### src/rtl/mpi_rndv_recv_ctrl_if.sv
// Bundle of request, network rx, control tx and payload streams for the rendezvous receiver.
// No logic; pure signal grouping.
// slave = receiver block view, master = environment (network/kernel) view.
interface mpi_rndv_recv_ctrl_if;
    logic        recv_req_valid;
    logic        recv_req_ready;
    logic [7:0]  recv_req_src;
    logic [15:0] recv_req_size;

    logic [63:0] s_in_data;
    logic [7:0]  s_in_keep;
    logic        s_in_last;
    logic        s_in_valid;
    logic        s_in_ready;

    logic [63:0] m_out_data;
    logic [7:0]  m_out_keep;
    logic        m_out_last;
    logic        m_out_valid;
    logic        m_out_ready;

    logic [63:0] m_data_data;
    logic [7:0]  m_data_keep;
    logic        m_data_last;
    logic        m_data_valid;
    logic        m_data_ready;

    logic        recv_done;
    logic        recv_err;
    logic [15:0] drop_cnt;

    modport slave (
        input  recv_req_valid, recv_req_src, recv_req_size,
        output recv_req_ready,
        input  s_in_data, s_in_keep, s_in_last, s_in_valid,
        output s_in_ready,
        output m_out_data, m_out_keep, m_out_last, m_out_valid,
        input  m_out_ready,
        output m_data_data, m_data_keep, m_data_last, m_data_valid,
        input  m_data_ready,
        output recv_done, recv_err, drop_cnt
    );

    modport master (
        output recv_req_valid, recv_req_src, recv_req_size,
        input  recv_req_ready,
        output s_in_data, s_in_keep, s_in_last, s_in_valid,
        input  s_in_ready,
        input  m_out_data, m_out_keep, m_out_last, m_out_valid,
        output m_out_ready,
        input  m_data_data, m_data_keep, m_data_last, m_data_valid,
        output m_data_ready,
        input  recv_done, recv_err, drop_cnt
    );
endinterface

### src/rtl/mpi_rndv_recv_ctrl.sv
// MPI rendezvous receive responder: SYNC envelope -> CTS -> DATA stream -> DONE.
// Latency: CTS/DONE valid one cycle after the triggering last beat; payload is a zero-latency pass-through.
// Backpressure: s_in stalled while a control word is pending; payload ready follows m_data_ready.
module mpi_rndv_recv_ctrl #(
    parameter logic [15:0] MY_RANK = 16'd0
) (
    input  logic          clk,
    input  logic          rst,
    mpi_rndv_recv_ctrl_if.slave bus
);

    typedef enum logic [2:0] {
        IDLE, WAIT_ENV, SKIP_ENV, SEND_CTS, WAIT_DATA, STREAM, SEND_DONE, DISCARD
    } state_t;

    localparam logic [7:0] T_SYNC = 8'd0;
    localparam logic [7:0] T_DATA = 8'd2;

    state_t      state_q, state_d, ret_q, ret_d;
    logic [7:0]  exp_src_q;
    logic [15:0] exp_size_q;
    logic [7:0]  tag_q;
    logic [17:0] bytecnt_q;
    logic [15:0] drop_cnt_q;
    logic        recv_done_q, recv_err_q;

    // header field decode of the current s_in beat
    logic [7:0]  hdr_tag, hdr_type, hdr_src;
    logic [15:0] hdr_size, hdr_dst;
    assign hdr_tag  = bus.s_in_data[55:48];
    assign hdr_size = bus.s_in_data[47:32];
    assign hdr_type = bus.s_in_data[31:24];
    assign hdr_src  = bus.s_in_data[23:16];
    assign hdr_dst  = bus.s_in_data[15:0];

    logic env_match, data_match;
    assign env_match  = (hdr_type == T_SYNC) && (hdr_src == exp_src_q) && (hdr_dst == MY_RANK);
    assign data_match = (hdr_type == T_DATA) && (hdr_src == exp_src_q) && (hdr_dst == MY_RANK);

    function automatic logic [3:0] popcnt8(input logic [7:0] k);
        logic [3:0] c;
        c = 4'd0;
        for (int i = 0; i < 8; i++) c = c + {3'd0, k[i]};
        return c;
    endfunction

    logic [17:0] exp_bytes, bytecnt_sum;
    assign exp_bytes   = {exp_size_q, 2'b00};
    assign bytecnt_sum = bytecnt_q + {14'd0, popcnt8(bus.s_in_keep)};

    logic        in_rdy, out_vld, dat_vld;
    logic [63:0] out_dat;
    logic        in_beat;
    assign in_beat = bus.s_in_valid && in_rdy;

    // state register, including the return state used after DISCARD
    always_ff @(posedge clk or posedge rst) begin
        if (rst) begin
            state_q <= IDLE;
            ret_q   <= WAIT_ENV;
        end else begin
            state_q <= state_d;
            ret_q   <= ret_d;
        end
    end

    // next-state decode
    always_comb begin
        state_d = state_q;
        ret_d   = ret_q;
        case (state_q)
            IDLE:      if (bus.recv_req_valid) state_d = WAIT_ENV;
            WAIT_ENV:  if (bus.s_in_valid) begin
                           if (env_match)           state_d = bus.s_in_last ? SEND_CTS : SKIP_ENV;
                           else if (!bus.s_in_last) begin state_d = DISCARD; ret_d = WAIT_ENV; end
                       end
            SKIP_ENV:  if (bus.s_in_valid && bus.s_in_last) state_d = SEND_CTS;
            SEND_CTS:  if (bus.m_out_ready) state_d = WAIT_DATA;
            WAIT_DATA: if (bus.s_in_valid) begin
                           if (data_match)          state_d = bus.s_in_last ? SEND_DONE : STREAM;
                           else if (!bus.s_in_last) begin state_d = DISCARD; ret_d = WAIT_DATA; end
                       end
            STREAM:    if (in_beat && bus.s_in_last) state_d = SEND_DONE;
            SEND_DONE: if (bus.m_out_ready) state_d = IDLE;
            DISCARD:   if (bus.s_in_valid && bus.s_in_last) state_d = ret_q;
            default:   state_d = IDLE;
        endcase
    end

    // outputs decoded from state; STREAM forwards s_in straight to m_data
    always_comb begin
        in_rdy  = 1'b0;
        out_vld = 1'b0;
        dat_vld = 1'b0;
        out_dat = {8'd1, tag_q, exp_size_q, 8'd1, MY_RANK[7:0], 8'd0, exp_src_q};
        case (state_q)
            WAIT_ENV, SKIP_ENV, WAIT_DATA, DISCARD: in_rdy = 1'b1;
            SEND_CTS:  out_vld = 1'b1;
            STREAM: begin
                in_rdy  = bus.m_data_ready;
                dat_vld = bus.s_in_valid;
            end
            SEND_DONE: begin
                out_vld = 1'b1;
                out_dat = {8'd1, 8'd0, 16'd0, 8'd5, MY_RANK[7:0], 8'd0, exp_src_q};
            end
            default: ;
        endcase
    end

    // request latch, tag capture, byte counting, drop counter and status pulses
    always_ff @(posedge clk or posedge rst) begin
        if (rst) begin
            exp_src_q   <= 8'd0;
            exp_size_q  <= 16'd0;
            tag_q       <= 8'd0;
            bytecnt_q   <= 18'd0;
            drop_cnt_q  <= 16'd0;
            recv_done_q <= 1'b0;
            recv_err_q  <= 1'b0;
        end else begin
            recv_done_q <= (state_q == SEND_DONE) && bus.m_out_ready;
            recv_err_q  <= 1'b0;
            case (state_q)
                IDLE: if (bus.recv_req_valid) begin
                    exp_src_q  <= bus.recv_req_src;
                    exp_size_q <= bus.recv_req_size;
                end
                WAIT_ENV: if (bus.s_in_valid) begin
                    if (env_match)                   tag_q      <= hdr_tag;
                    else if (drop_cnt_q != 16'hFFFF) drop_cnt_q <= drop_cnt_q + 16'd1;
                end
                WAIT_DATA: if (bus.s_in_valid) begin
                    if (data_match) begin
                        bytecnt_q  <= 18'd0;
                        recv_err_q <= ({2'b00, hdr_size} != exp_bytes);
                    end else if (drop_cnt_q != 16'hFFFF) begin
                        drop_cnt_q <= drop_cnt_q + 16'd1;
                    end
                end
                STREAM: if (in_beat) begin
                    bytecnt_q <= bytecnt_sum;
                    if (bus.s_in_last) recv_err_q <= (bytecnt_sum != exp_bytes);
                end
                default: ;
            endcase
        end
    end

    assign bus.recv_req_ready = (state_q == IDLE);
    assign bus.s_in_ready     = in_rdy;
    assign bus.m_out_data     = out_dat;
    assign bus.m_out_keep     = 8'hFF;
    assign bus.m_out_last     = 1'b1;
    assign bus.m_out_valid    = out_vld;
    assign bus.m_data_data    = bus.s_in_data;
    assign bus.m_data_keep    = bus.s_in_keep;
    assign bus.m_data_last    = bus.s_in_last;
    assign bus.m_data_valid   = dat_vld;
    assign bus.recv_done      = recv_done_q;
    assign bus.recv_err       = recv_err_q;
    assign bus.drop_cnt       = drop_cnt_q;

endmodule

### src/flat_wrapper.sv
// flat-port wrapper written by rule: the top's interface ports become plain ports
module mpi_rndv_recv_ctrl_flat 
#(
    parameter logic [15:0] MY_RANK = 16'd0
)
  (clk, rst, bus_recv_req_valid, bus_recv_req_src, bus_recv_req_size, bus_recv_req_ready, bus_s_in_data, bus_s_in_keep, bus_s_in_last, bus_s_in_valid, bus_s_in_ready, bus_m_out_data, bus_m_out_keep, bus_m_out_last, bus_m_out_valid, bus_m_out_ready, bus_m_data_data, bus_m_data_keep, bus_m_data_last, bus_m_data_valid, bus_m_data_ready, bus_recv_done, bus_recv_err, bus_drop_cnt);
  mpi_rndv_recv_ctrl_if bus_i ();
  input  logic clk;
  input  logic rst;
  input wire logic [$bits(bus_i.recv_req_valid)-1:0] bus_recv_req_valid;
  input wire logic [$bits(bus_i.recv_req_src)-1:0] bus_recv_req_src;
  input wire logic [$bits(bus_i.recv_req_size)-1:0] bus_recv_req_size;
  output wire logic [$bits(bus_i.recv_req_ready)-1:0] bus_recv_req_ready;
  input wire logic [$bits(bus_i.s_in_data)-1:0] bus_s_in_data;
  input wire logic [$bits(bus_i.s_in_keep)-1:0] bus_s_in_keep;
  input wire logic [$bits(bus_i.s_in_last)-1:0] bus_s_in_last;
  input wire logic [$bits(bus_i.s_in_valid)-1:0] bus_s_in_valid;
  output wire logic [$bits(bus_i.s_in_ready)-1:0] bus_s_in_ready;
  output wire logic [$bits(bus_i.m_out_data)-1:0] bus_m_out_data;
  output wire logic [$bits(bus_i.m_out_keep)-1:0] bus_m_out_keep;
  output wire logic [$bits(bus_i.m_out_last)-1:0] bus_m_out_last;
  output wire logic [$bits(bus_i.m_out_valid)-1:0] bus_m_out_valid;
  input wire logic [$bits(bus_i.m_out_ready)-1:0] bus_m_out_ready;
  output wire logic [$bits(bus_i.m_data_data)-1:0] bus_m_data_data;
  output wire logic [$bits(bus_i.m_data_keep)-1:0] bus_m_data_keep;
  output wire logic [$bits(bus_i.m_data_last)-1:0] bus_m_data_last;
  output wire logic [$bits(bus_i.m_data_valid)-1:0] bus_m_data_valid;
  input wire logic [$bits(bus_i.m_data_ready)-1:0] bus_m_data_ready;
  output wire logic [$bits(bus_i.recv_done)-1:0] bus_recv_done;
  output wire logic [$bits(bus_i.recv_err)-1:0] bus_recv_err;
  output wire logic [$bits(bus_i.drop_cnt)-1:0] bus_drop_cnt;
  assign bus_i.recv_req_valid = bus_recv_req_valid;
  assign bus_i.recv_req_src = bus_recv_req_src;
  assign bus_i.recv_req_size = bus_recv_req_size;
  assign bus_recv_req_ready = bus_i.recv_req_ready;
  assign bus_i.s_in_data = bus_s_in_data;
  assign bus_i.s_in_keep = bus_s_in_keep;
  assign bus_i.s_in_last = bus_s_in_last;
  assign bus_i.s_in_valid = bus_s_in_valid;
  assign bus_s_in_ready = bus_i.s_in_ready;
  assign bus_m_out_data = bus_i.m_out_data;
  assign bus_m_out_keep = bus_i.m_out_keep;
  assign bus_m_out_last = bus_i.m_out_last;
  assign bus_m_out_valid = bus_i.m_out_valid;
  assign bus_i.m_out_ready = bus_m_out_ready;
  assign bus_m_data_data = bus_i.m_data_data;
  assign bus_m_data_keep = bus_i.m_data_keep;
  assign bus_m_data_last = bus_i.m_data_last;
  assign bus_m_data_valid = bus_i.m_data_valid;
  assign bus_i.m_data_ready = bus_m_data_ready;
  assign bus_recv_done = bus_i.recv_done;
  assign bus_recv_err = bus_i.recv_err;
  assign bus_drop_cnt = bus_i.drop_cnt;
  mpi_rndv_recv_ctrl #(.MY_RANK(MY_RANK)) u_core (.clk(clk), .rst(rst), .bus(bus_i));
endmodule
### config.mk
export PLATFORM = ihp-sg13g2
export DESIGN_NAME = mpi_rndv_recv_ctrl_flat
export DESIGN_NICKNAME = d
export VERILOG_FILES = /design/src/rtl/mpi_rndv_recv_ctrl_if.sv /design/src/rtl/mpi_rndv_recv_ctrl.sv /design/src/flat_wrapper.sv
export SDC_FILE = /design/constraint.sdc
export NUM_CORES = 1
export LEC_CHECK = 0
export BUFFER_PORTS_ARGS = -buffer_cell sg13g2_buf_2
export CAP_MARGIN = 20
export CORE_MARGIN = 17
export CORE_UTILIZATION = 35
export CTS_CLUSTER_DIAMETER = 50
export DETAILED_ROUTE_END_ITERATION = 16
export GPL_ROUTABILITY_DRIVEN = 0
export PLACE_DENSITY_LB_ADDON = 0.05
export SLEW_MARGIN = 10
export SYNTH_ARGS = -nofsm -noshare
export SYNTH_HDL_FRONTEND = slang
export SYNTH_SLANG_ARGS = --single-unit
### constraint.sdc
create_clock -name clk -period 2.4 [get_ports clk]
set_input_delay 0.36 -clock clk [delete_from_list [all_inputs] [get_ports clk]]
set_output_delay 0.36 -clock clk [all_outputs]
set_load 0.005 [all_outputs]
Word level (Yosys, flattened, before mapping)
Cells that the tools add are included.
- multiplexer cells: 40
- add/subtract/negate cells: 9
- equality and inequality tests: 26
- reductions and logical operators: 21
- operators with widths (cell ; count):
    $mux 16 ; 5
    $mux 56 ; 1
    $mux 18 ; 3
    $mux 3 ; 17
    $pmux 18 s2 ; 1
    $pmux 16 s2 ; 1
    $add 4x1->4 ; 6
    $pmux 3 s8 ; 1
    $add 18x4->18 ; 1
    $ne 16x18->1 ; 1
    $ne 18x18->1 ; 1
    $ne 2x2->1 const B ; 9
    $add 16x1->16 const B ; 1
    $logic_not 16->1 ; 1
    $ne 16x16->1 const B ; 1
    $eq 3x3->1 const B ; 4
    $ne 2x1->1 const B ; 5
    $eq 8x2->1 const B ; 1
    $eq 8x8->1 ; 1
    $logic_and 1x1->1 ; 8
    $logic_not 8->1 ; 1
    $reduce_and 8->1 ; 1
    $mux 1 ; 7
    $reduce_and 7->1 ; 1
    other kinds (14) ; 17
- flip-flop bits (word level): 74
- input port bits: 103
- logic and storage cells: 105

Logic depth before layout (Yosys ltp)
Gate-level depths: netlist of run 1.
- word-level depth: 12
- depth in mapped cells: 15
- mapped depth without buffers: 12

Worst setup path before layout of run 1
No wires, ideal clock.
- kind: input-to-reg
- start: input port bus_s_in_keep[7]
- end: register u_core.recv_err_q (netlist: u_core.bus.recv_err)
- cell stages on the path: 14
- setup time: 0.126 ns
- arrival: 2.412 ns
- setup slack: -0.138 ns
- cell sequence: buf_4 xnor2_1 xnor2_1 mux2_1 a221oi_1 nand3_1 a221oi_1 or4_2 buf_4 and3_1 mux2_1 nor4_2 and4_1 a22oi_1
- longest elaborated chain between the ends: 6
- RTL lines (what ; RTL line ; source):
    from (decl) ; flat_wrapper.sv:15 ; input wire logic [$bits(bus_i.s_in_keep)-1:0] bus_s_in_keep;
    $add 4x1->4 ; mpi_rndv_recv_ctrl.sv:43 ; for (int i = 0; i < 8; i++) c = c + {3'd0, k[i]};
    $add 18x4->18 ; mpi_rndv_recv_ctrl.sv:49 ; assign bytecnt_sum = bytecnt_q + {14'd0, popcnt8(bus.s_in_keep)};
    $ne 18x18->1 ; mpi_rndv_recv_ctrl.sv:143 ; if (bus.s_in_last) recv_err_q <= (bytecnt_sum != exp_bytes);
    $mux 1 ; mpi_rndv_recv_ctrl.sv:143 ;
    $mux 1 ; mpi_rndv_recv_ctrl.sv:141 ; STREAM: if (in_beat) begin
    $pmux 1 s2 ; mpi_rndv_recv_ctrl.sv:124 ; case (state_q)
    to (signal assigned) ; mpi_rndv_recv_ctrl.sv:136 ; recv_err_q <= ({2'b00, hdr_size} != exp_bytes);
    to (signal assigned) ; mpi_rndv_recv_ctrl.sv:143 ;
    to (decl) ; mpi_rndv_recv_ctrl.sv:25 ; logic recv_done_q, recv_err_q;
No other way between the ends.
A chain may end at the register's enable or synchronous reset.

Final worst setup path of run 1
- start: input port bus_s_in_keep[0]
- end: register u_core.recv_err_q (netlist: u_core.bus.recv_err)
- longest elaborated chain between the ends: 12
- RTL lines (what ; RTL line):
    $add 1x1->2 ; mpi_rndv_recv_ctrl.sv:43
    $add 4x1->4 (6 in a row) ; mpi_rndv_recv_ctrl.sv:43
    $add 18x4->18 ; mpi_rndv_recv_ctrl.sv:49
    $ne 18x18->1 ; mpi_rndv_recv_ctrl.sv:143
    $mux 1 ; mpi_rndv_recv_ctrl.sv:143
    $mux 1 ; mpi_rndv_recv_ctrl.sv:141
    $pmux 1 s2 ; mpi_rndv_recv_ctrl.sv:124
No other way between the ends.

==> results by group, run 1 <==
GRT
  • Global-route wire length before repair: 38.2 mm
  • Antenna violations before repair: 0
  • Congestion Overflow GR: 0
  • Vias in the first global route: 5355
  • Total routing usage reported by global routing: 8.10%
  • Maximum number of pins on one net before global-route repair: 17

Critical path
  • Critical path type: input pin to register
  • Reg2reg setup slack: 280 ps
  • Endpoint kind of the worst setup timing path: register
  • Arrival time reported for the critical path endpoint: 2370 ps
  • Crit Path Max Fanout: 6
  • Critical path launch point type: input pin
  • Crit path required time: 2560 ps

Timing
  • Pins Over Slew Limit: 0
  • RSZ-0062 raised after global routing: no
  • Total Neg Setup Slack: 0 ps
  • Final-report setup violation count: 0
  • Shortest period the worst path allows: 2210 ps
  • Final setup skew: 7.32 ps
  • Post-route worst hold slack: 247 ps
  • Part of the cycle the worst path needs: 92.0%
  • FMAX: 453 MHz
  • Worst slew margin relative to its limit: 83.2%
  • Final hold vios: 0
  • Worst Max-Slew Pin Slew: 422 ps
  • Number of max-fanout violations in the final report: 1
  • Setup WS post-layout: 193 ps

Placement
  • Half-perimeter wire length after placement: 21.5 mm
  • Count of input and output buffers: 214
  • Post-DP Area: 11500 sq um
  • Count of placed standard cells including taps: 878
  • Setup slack at placement: -151 ps

Layout
  • Leading cell type in the layout, fill and taps excluded: buf_2
  • Most frequent cells in the layout: buf_2, dfrbpq_1, buf_1
  • Final Cell Area: 12300 sq um
  • Final-stage net count: 1004
  • Final cell count without fillers: 906
  • Fraction of layout cells with a size suffix above 1: 27.4%
  • Synthesis-to-layout area growth: 23.3%
  • Number of antenna repair diodes: 0
  • Final core area utilization: 43.9%

Die
  • Num tapcells: 0
  • Row count: 44
  • Core footprint: 28000 sq um
  • Die footprint: 41100 sq um
  • Die extent in x: 203 um
  • Die H: 203 um
  • Top-level port count: 271
  • Initial cell density of the core: 35.6%

Power and ir drop
  • Net switching power of the design: 1.54 mW
  • Areal power density over the cells: 450 nW/um^2
  • Leakage dissipation: 1050 nW
  • Worst vdd rail ir drop: 8.53 mV
  • Sw Share: 27.8%
  • Combinational power share: 30.9%
  • Total Power: 5.54 mW
  • Relative contribution of the clock network to total power: 25.9%
  • Part of the total power dissipated in sequential elements: 43.1%
  • Internal power component: 4.00 mW

Clock tree
  • Insertion delay of the later-clocked pin in the worst-skew pair: 300 ps
  • Clk sink count: 73
  • H-tree levels: 4
  • # hold bufs at CTS: 0
  • Library cell used as clock root buffer: buf_8
  • Clock slew at the register clock pins of the worst setup and hold paths: 30 ps
  • TritonCTS buffer count: 17
  • Clock tree from TritonCTS: done
  • Clock buffer depth: 2

Logic synthesis
  • Yosys warns: 1
  • Cell type with the highest aggregate area in the netlist: dfrbpq_1
  • Number of different library cells in the post-synthesis netlist: 35
  • Post-synthesis sequential area ratio: 35.8%
  • FF+latch count, synth: 73
  • Syn Area/Cell: 14.0 sq um
  • Synth Cell Area: 9980 sq um
  • Area fraction of the dominant cell type after synthesis: 35.8%
  • Post-Synthesis Cells: 714
  • Top cells by area, synth: dfrbpq_1, buf_1, mux2_1

Routing
  • First-iteration detailed-routing DRC count: 336
  • Total wire length: 25.4 mm
  • Detailed-router iteration count before antenna repair: 4
  • Via/cell ratio: 5.65
  • Post-detailed-route wirelength per cell: 28.0 um
  • Via count: 5121
  • Residual antenna-violating net count after detailed routing: 0
  • Residual DRC count: 0

Run status
  • Violations in the final reports: fanout limit
  • Run status: complete, but fails checks

Worst hold path
  • Tightest Hold Check Type: input pin to register

Flow run
  • Max-Cap Viols: 0
## timing repair
action | CTS | global route
endpoints found under the setup margin | 0 | 3
gates resized for setup | 0 | 1
setup buffers | 0 | 4
## synth_stat cells, drive strengths merged
| cell type | count |
|---|---|
| a21o | 8 |
| a21oi | 27 |
| a221oi | 8 |
| a22oi | 6 |
| and2 | 37 |
| and3 | 8 |
| and4 | 5 |
| buf | 164 |
| dfrbpq | 73 |
| inv | 27 |
| mux2 | 43 |
| nand2 | 38 |
| nand2b | 8 |
| nand3 | 32 |
| nand3b | 5 |
| nand4 | 17 |
| nor2 | 36 |
| nor2b | 9 |
| nor3 | 21 |
| nor4 | 15 |
| o21ai | 51 |
| or2 | 6 |
| or3 | 2 |
| or4 | 2 |
| tiehi | 1 |
| tielo | 1 |
| xnor2 | 39 |
| xor2 | 25 |
## power groups by stage
stage / Clock [mW] / Combinational, mW / Sequential, mW
detailed placement: 0 / 1.71 / 2.41
finish: 1.44 / 1.71 / 2.39
global placement: 0 / 1.70 / 2.41
floorplan: 0 / 1.24 / 2.25
global route: 1.51 / 1.90 / 2.43
CTS: 1.47 / 1.72 / 2.40
## flip-flops by register name, summed over array words and instances (netlist names)
name,cells
u_core.ret_q,2
u_core.bytecnt_q,18
u_core.exp_src_q,8
u_core.exp_size_q,16
u_core.bus.recv_done,1
u_core.bus.drop_cnt,16
u_core.state_q,3
u_core.bus.recv_err,1
u_core.tag_q,8
## layer usage
layer / GRT usage, % / routed length [um] / up-vias
Metal2: 21.7 / 14900 / 2327
Metal1: - / - / 2698
Metal3: 11.7 / 10100 / 92
Metal4: 0.205 / 426 / 4
Metal5: 0 / 6 / -
## final cells by class
| class | count | area [sq um] |
|---|---|---|
| Clock inverter | 7 | 38.1 |
| Inverter | 27 | 147 |
| Sequential cell | 73 | 3580 |
| Multi-Input combinational cell | 448 | 4950 |
| Timing Repair Buffer | 294 | 2550 |
| Clock buffer | 17 | 749 |
| Fill cell | 1750 | 15700 |
| Tie cell | 40 | 290 |
## kinds of logic after synthesis
group / count (synthesis) / synth area share (%)
flip-flops: 73 / 35.8
other: 2 / 0.145
AND/OR/NAND/NOR: 241 / 22.5
buffers and inverters: 191 / 14.5
AO/OA/AOI/OAI: 100 / 9.93
XOR/XNOR: 64 / 9.31
multiplexers: 43 / 7.82
## final timing paths
path,endpoint,depth (start not counted),from
worst max-delay path,u_core.bus.recv_err,14,bus_s_in_keep[0]
worst min-delay path,u_core.bus.recv_done,2,bus_m_out_ready
worst max register to register,u_core.bus.drop_cnt[8],12,u_core.exp_src_q[3]
worst min register to register,u_core.bus.drop_cnt[11],1,u_core.bus.drop_cnt[11]
max in group asynchronous,u_core.bus.drop_cnt[6],5,rst
min in group asynchronous,u_core.tag_q[3],2,rst
## worst max-delay path, cell delays in order
cell	delay (ps)
buf_2	60
xnor2_1	90
xnor2_1	130
buf_1	170
mux2_1	190
a22oi_1	130
nand3_1	130
a221oi_1	210
or4_2	200
nand4_1	160
mux2_1	180
nor4_2	140
and4_1	160
a22oi_1	60
No activity file was read; power rests on OpenSTA's default activity.
==> inputs of run 2 (changes only) <==
- CAP_MARGIN: 20 -> not set
- RECOVER_POWER: not set -> 100
==> run 2 against run 1 <==
  * The run still ends with fanout limit unresolved
  * Setup slack improved by 12 ps
  * Wire length shrank 0.45%
  * Sequential cell count did not move
  * Hold slack improved by 1.1 ps
  * Power shrank 1.5%
  * Sequential power is essentially flat
  * First-iteration DRC count fell by 2.7%
  * Clock skew down 1.3 ps
  * Highest routed layer is now Metal4
==> results by group, run 2 (synthesized netlist as in run 1, its figures left out) <==
Layout
  • Register containing the most flip-flops in the final layout: u_core.bytecnt_q
  • Number of antenna repair diodes: 0 (unchanged)
  • Leading cell type in the layout, fill and taps excluded: buf_1
  • Final-stage net count: 1004 (unchanged)
  • Number of flip-flops in the largest register: 18 (unchanged)
  • Fraction of layout cells with a size suffix above 1: 13.9% (-13 points)
  • Most frequent cells in the layout: buf_1, buf_2, dfrbpq_1
  • Synthesis-to-layout area growth: 21.1%

GRT
  • Total routing usage reported by global routing: 8.10% (unchanged)
  • Congestion Overflow GR: 0 (unchanged)
  • Antenna violations before repair: 0 (unchanged)
  • Global-route wire length before repair: 38.2 mm (unchanged)
  • Maximum number of pins on one net before global-route repair: 17 (unchanged)
  • Vias in the first global route: 5355 (unchanged)

Power and ir drop
  • Leakage dissipation: 1050 nW (-0.15%)
  • Areal power density over the cells: 451 nW/um^2 (+0.28%)
  • Worst vdd rail ir drop: 8.52 mV (-0.14%)

Clock tree
  • # hold bufs at CTS: 0 (unchanged)
  • H-tree levels: 4 (unchanged)
  • Clock tree from TritonCTS: done
  • Clk sink count: 73 (unchanged)
  • TritonCTS buffer count: 17 (unchanged)
  • Clock slew at the register clock pins of the worst setup and hold paths: 30 ps (about the same)
  • Clock buffer depth: 2 (unchanged)
  • Insertion delay of the later-clocked pin in the worst-skew pair: 300 ps (about the same)
  • Library cell used as clock root buffer: buf_8

Routing
  • Via count: 5096 (-0.49%)
  • Routed length on Metal3: 10.1 mm (+0.45%)
  • Detailed-router iteration count before antenna repair: 4 (unchanged)
  • Post-detailed-route wirelength per cell: 27.9 um (-0.45%)
  • Metal2 layer wirelength in the final routing: 14.7 mm (-0.91%)
  • Residual antenna-violating net count after detailed routing: 0 (unchanged)
  • Via/cell ratio: 5.62 (-0.49%)
  • Total Metal4 wirelength after detailed routing: 409 um (-4.0%)
  • First-iteration detailed-routing DRC count: 327 (-2.7%)
  • Total wire length: 25.3 mm (-0.45%)
  • Residual DRC count: 0 (unchanged)

Timing
  • Setup WS post-layout: 205 ps (+12.1 ps)
  • Worst Max-Slew Pin Slew: 418 ps (-3.93 ps)
  • Shortest period the worst path allows: 2190 ps (-12.1 ps)
  • Post-route worst hold slack: 248 ps (+1.12 ps)
  • Final hold vios: 0 (unchanged)
  • RSZ-0062 raised after global routing: no
  • Final-report setup violation count: 0 (unchanged)
  • Number of max-fanout violations in the final report: 1 (unchanged)
  • Worst slew margin relative to its limit: 83.3% (+0.16 points)
  • FMAX: 456 MHz (+0.55%)
  • Final setup skew: 5.99 ps (-1.34 ps)
  • Pins Over Slew Limit: 0 (unchanged)
  • Part of the cycle the worst path needs: 91.5% (-0.51 points)

Critical path
  • Endpoint kind of the worst setup timing path: register
  • Crit path required time: 2560 ps (about the same)
  • Critical path launch point type: input pin
  • Crit Path Max Fanout: 6 (unchanged)
  • Crit Reg-Reg Startpoint: u_core.exp_src_q[0]
  • Reg-to-Reg End: u_core.bus.drop_cnt[8]
  • Critical path type: input pin to register
  • Start point of the critical path: bus_s_in_keep[0]
  • Arrival time reported for the critical path endpoint: 2360 ps (about the same)
  • Worst-case reg-to-reg path depth: 12 (unchanged)
  • Timing endpoint of the critical path: u_core.bus.recv_err
  • Reg2reg setup slack: 300 ps (+20 ps)

Placement
  • Half-perimeter wire length after placement: 21.5 mm (unchanged)
  • Count of input and output buffers: 214 (unchanged)
  • Setup slack at placement: -151 ps (unchanged)

Die
  • Die footprint: 41100 sq um (unchanged)
  • Initial cell density of the core: 35.6% (unchanged)
  • Num tapcells: 0 (unchanged)
  • Top-level port count: 271 (unchanged)
  • Die extent in x: 203 um (unchanged)
  • Core footprint: 28000 sq um (unchanged)
  • Die H: 203 um (unchanged)
  • Row count: 44 (unchanged)

Flow run
  • Max-Cap Viols: 0 (unchanged)

Worst hold path
  • Tightest Hold Check Type: input pin to register

Run status
  • Run status: complete, but fails checks
  • Violations in the final reports: fanout limit
run 2: worst min-delay path by stage:
stage / from / endpoint / slack, ps / depth (start not counted)
after floorplan: u_core.bus.drop_cnt[13] / u_core.bus.drop_cnt[13] / 270 / 1
after global placement: u_core.bus.drop_cnt[13] / u_core.bus.drop_cnt[13] / 280 / 1
after detailed placement: u_core.bus.drop_cnt[11] / u_core.bus.drop_cnt[11] / 290 / 1
after CTS: bus_m_out_ready / u_core.bus.recv_done / 230 / 2
after global routing: bus_recv_req_size[8] / u_core.exp_size_q[8] / 230 / 2
final: bus_m_out_ready / u_core.bus.recv_done / 250 / 2
run 2: cell type report:
cell class / count / area (sq um)
clock inverter: 7 / 38.1
inverter: 27 / 147
tie: 40 / 290
multi-input combinational: 448 / 4950
clock buffer: 17 / 749
timing repair buffer: 294 / 2330
sequential: 73 / 3580
fill: 1805 / 15900
run 2: worst max-delay path, stage by stage:
cell	delay (ps)
buf_2	60
xnor2_1	90
xnor2_1	130
buf_1	170
mux2_1	190
a22oi_1	130
nand3_1	120
a221oi_1	210
or4_2	200
nand4_1	160
mux2_1	180
nor4_2	140
and4_1	160
a22oi_1	60
run 2: repair_timing:
item,in CTS,in global routing
setup buffers,0,4
endpoints found under the setup margin,0,3
gates resized for setup,0,1
run 2: report_power, final:
group,internal (mW),switching (mW)
clock network,1.00,0.431
registers,2.10,0.283
logic,0.818,0.813
total,3.93,1.53
run 2: stage by stage:
stage / power [mW] / instances / utilization [%] / cell area, sq um / TNS (ps)
finish: 5.45 / 906 / 43.1 / 12100 / 0
global route: 5.76 / 906 / 43.1 / 12100 / 0
CTS: 5.58 / 902 / 43.8 / 12300 / 0
detailed placement: 4.12 / 878 / 41.0 / 11500 / -776
global placement: 4.10 / 878 / 41.0 / 11500 / -142
floorplan: 3.48 / 752 / - / 10300 / -33.4
run 2: layer usage:
metal / GRT usage [%] / share of wire (%) / vias up
Metal4: 0.205 / 1.6 / 0
Metal5: 0 / 0 / -
Metal3: 11.7 / 40 / 79
Metal2: 21.7 / 58 / 2316
Metal1: - / - / 2701
==> inputs of run 3 (changes only) <==
- ABC_AREA: not set -> 1
==> run 3 against run 2 <==
  * Cell area is 1.7% lower
  * Sequential cell count stayed put
  * Non-clock buffer count is 20 higher
  * The run ends with fanout limit, setup timing unresolved
  * Largest power group unchanged
  * Clock power hardly changed
  * Synthesized cell count is 0.14% higher
  * Critical path depth is 15 higher
  * Fmax is 13% lower
  * Hold slack worse by 13 ps
  * Count of clock-buffer cells in the layout stayed put
  * Synthesized area is 11% lower
  * Clock skew is 3.0 ps lower
  * Critical path type unchanged
==> results by group, run 3 <==
Logic synthesis
  • Yosys warns: 1 (unchanged)
  • Post-Synthesis Cells: 715 (+0.14%)
  • Cell type with the highest aggregate area in the netlist: dfrbpq_1
  • Post-synthesis sequential area ratio: 40.1% (+4.2 points)
  • Area fraction of the dominant cell type after synthesis: 40.1% (+4.2 points)
  • Synth Cell Area: 8920 sq um (-11%)
  • Number of different library cells in the post-synthesis netlist: 30 (-14%)
  • Cell with the most instances after synthesis: buf_1
  • Most common library cells after synthesis: buf_1, nand2_1, inv_1, nor2_1, dfrbpq_1
  • FF+latch count, synth: 73 (unchanged)
  • Top cells by area, synth: dfrbpq_1, buf_1, nand2_1
  • Syn Area/Cell: 12.5 sq um (-11%)
  • Most used flip-flop cell after synthesis: dfrbpq_1

Timing
  • Worst Max-Slew Pin Slew: 563 ps (+144 ps)
  • Final hold vios: 0 (unchanged)
  • Final setup skew: 3.01 ps (-2.97 ps)
  • RSZ-0062 raised after global routing: yes
  • Shortest period the worst path allows: 2520 ps (+323 ps)
  • Final-report setup violation count: 1 (+1)
  • FMAX: 397 MHz (-13%)
  • Setup WS post-layout: -118 ps (-323 ps)
  • Number of max-fanout violations in the final report: 1 (unchanged)
  • Pins Over Slew Limit: 0 (unchanged)
  • Worst slew margin relative to its limit: 77.6% (-5.8 points)
  • Total Neg Setup Slack: -118 ps (-118 ps)
  • Part of the cycle the worst path needs: 105% (+13 points)

Layout
  • Number of fillers in the final layout: 1584 (-12%)
  • Register containing the most flip-flops in the final layout: u_core.bytecnt_q
  • Leading cell type in the layout, fill and taps excluded: buf_2
  • Fraction of layout cells with a size suffix above 1: 29.0% (+15 points)
  • Synthesis-to-layout area growth: 33.1%
  • Number of flip-flops in the largest register: 18 (unchanged)
  • Final-stage net count: 1060 (+5.6%)
  • Storage cell area: 3580 sq um (unchanged)
  • Final core area utilization: 48.1% (+5.0 points)
  • Number of antenna repair diodes: 0 (unchanged)
  • Multi-input logic area: 4020 sq um (-19%)
  • Most frequent cells in the layout: buf_2, nand2_1, buf_1

Placement
  • Count of input and output buffers: 214 (unchanged)
  • Setup slack at placement: -401 ps (-250 ps)
  • Half-perimeter wire length after placement: 20.5 mm (-4.6%)

Run status
  • Violations in the final reports: fanout limit, setup timing
  • Run status: complete, but fails checks

Power and ir drop
  • Leakage dissipation: 855 nW (-19%)
  • Areal power density over the cells: 432 nW/um^2 (-4.2%)
  • Worst vdd rail ir drop: 29.8 mV (+250%)

Worst hold path
  • Tightest Hold Check Type: input pin to register

Routing
  • Post-detailed-route wirelength per cell: 25.1 um (-9.9%)
  • Via count: 4937 (-3.1%)
  • Total Metal4 wirelength after detailed routing: 292 um (-29%)
  • Residual antenna-violating net count after detailed routing: 0 (unchanged)
  • First-iteration detailed-routing DRC count: 229 (-30%)
  • Residual DRC count: 0 (unchanged)
  • Total wire length: 24.2 mm (-4.4%)
  • Detailed-router iteration count before antenna repair: 4 (unchanged)
  • Via/cell ratio: 5.13 (-8.8%)
  • Metal2 layer wirelength in the final routing: 14.2 mm (-3.7%)
  • Routed length on Metal3: 9.68 mm (-4.4%)

GRT
  • Maximum number of pins on one net before global-route repair: 17 (unchanged)
  • Congestion Overflow GR: 0 (unchanged)
  • Antenna violations before repair: 0 (unchanged)
  • Vias in the first global route: 5144 (-3.9%)
  • Total routing usage reported by global routing: 8.55% (+0.45 points)
  • Global-route wire length before repair: 36.2 mm (-5.2%)

Critical path
  • Endpoint kind of the worst setup timing path: register
  • Crit path required time: 2580 ps (+20 ps)
  • Cell type of the slowest stage on the worst timing path: nand3_1
  • Critical path type: input pin to register
  • Critical Path Most Common Cell: nand2_2
  • Arrival time reported for the critical path endpoint: 2700 ps (+340 ps)
  • Crit Path Max Fanout: 4 (-2)
  • Reg2reg setup slack: 400 ps (+100 ps)
  • Delay of the slowest cell on the worst path: 150 ps (-60 ps)
  • Critical path launch point type: input pin

Clock tree
  • # hold bufs at CTS: 0 (unchanged)
  • H-tree levels: 4 (unchanged)
  • Clock slew at the register clock pins of the worst setup and hold paths: 30 ps (about the same)
  • TritonCTS buffer count: 17 (unchanged)
  • Clock buffer depth: 2 (unchanged)
  • Library cell used as clock root buffer: buf_8
  • Clock tree from TritonCTS: done
  • Clk sink count: 73 (unchanged)
  • Insertion delay of the later-clocked pin in the worst-skew pair: 290 ps (about the same)

Die
  • Die H: 194 um (-4.5%)
  • Row count: 41 (-6.8%)
  • Num tapcells: 0 (unchanged)
  • Core footprint: 24700 sq um (-12%)
  • Initial cell density of the core: 36.1% (+0.52 points)
  • Die extent in x: 194 um (-4.5%)
  • Top-level port count: 271 (unchanged)
  • Die footprint: 37500 sq um (-8.8%)

Flow run
  • Max-Cap Viols: 0 (unchanged)
==> run 3: cell count changes after synthesis, moves of 9 or more <==
cell     delta
o21ai_1    -23
nor3_1     -14
nand2_1    +71
nor2_1     +44
and2_1     -32
nand2_2    +15
inv_1      +53
buf_1      -26
mux2_1     -36
xor2_1     -19
xnor2_1     -9
==> run 3: final timing paths <==
path / from / endpoint / cells past startpoint
setup / recovery: bus_s_in_keep[0] / u_core.bus.recv_err / 29
hold / removal: bus_m_out_ready / u_core.bus.recv_done / 2
setup reg to reg: u_core.state_q[0] / u_core.bus.drop_cnt[9] / 10
hold reg to reg: u_core.bus.drop_cnt[3] / u_core.bus.drop_cnt[3] / 1
max in group asynchronous: rst / u_core.tag_q[2] / 5
min in group asynchronous: rst / u_core.bus.recv_err / 2
==> run 3: cell families after synthesis <==
group	synth area share, %
and+or+nand+nor	29.5
buffers and inverters	15.5
DFF	40.1
AOI/OAI and AO/OA	7.40
xor gates and xnor gates	5.86
muxes	1.42
other	0.163
==> run 3: final cells by class <==
class	count	share of cell area [%]
clock inverter	7	0.321
clock buffer	17	6.31
sequential	73	30.1
inverter	82	3.87
tie	40	2.44
multi-input combinational	429	33.8
timing repair buffer	314	23.1
==> run 3: repair_timing <==
action,CTS,global route
resized for setup,11,14
setup endpoints to repair,1,9
hold endpoints to repair,0,0
setup buffers,12,2
pin swaps,19,9
==> run 3: power by group <==
part / switching [mW] / internal, mW
combinational: 0.792 / 0.679
sequential: 0.184 / 2.04
clock: 0.433 / 1.00
==> run 3: critical path: cells and delay by family <==
| family | cells | cell delay, ps |
|---|---|---|
| xor gates and xnor gates | 1 | 110 |
| AOI/OAI and AO/OA | 2 | 240 |
| and+or+nand+nor | 24 | 1810 |
| buffers and inverters | 2 | 170 |
==> run 3: stage by stage <==
stage               cells  cell area [sq um]  hold slack [ps]  total power [mW]
global route          962              11900              215              5.44
floorplan             753               9200              268              3.04
finish                962              11900              235              5.13
CTS                   961              11800              221              5.18
global placement      925              10800              280              3.69
detailed placement    925              10800              284              3.70
==> run 3: layer usage <==
layer / share of wire [%] / GRT usage (%)
Metal2: 59 / 22.7
Metal3: 40 / 12.6
Metal4: 1.2 / 0.0356
Metal5: 0 / 0
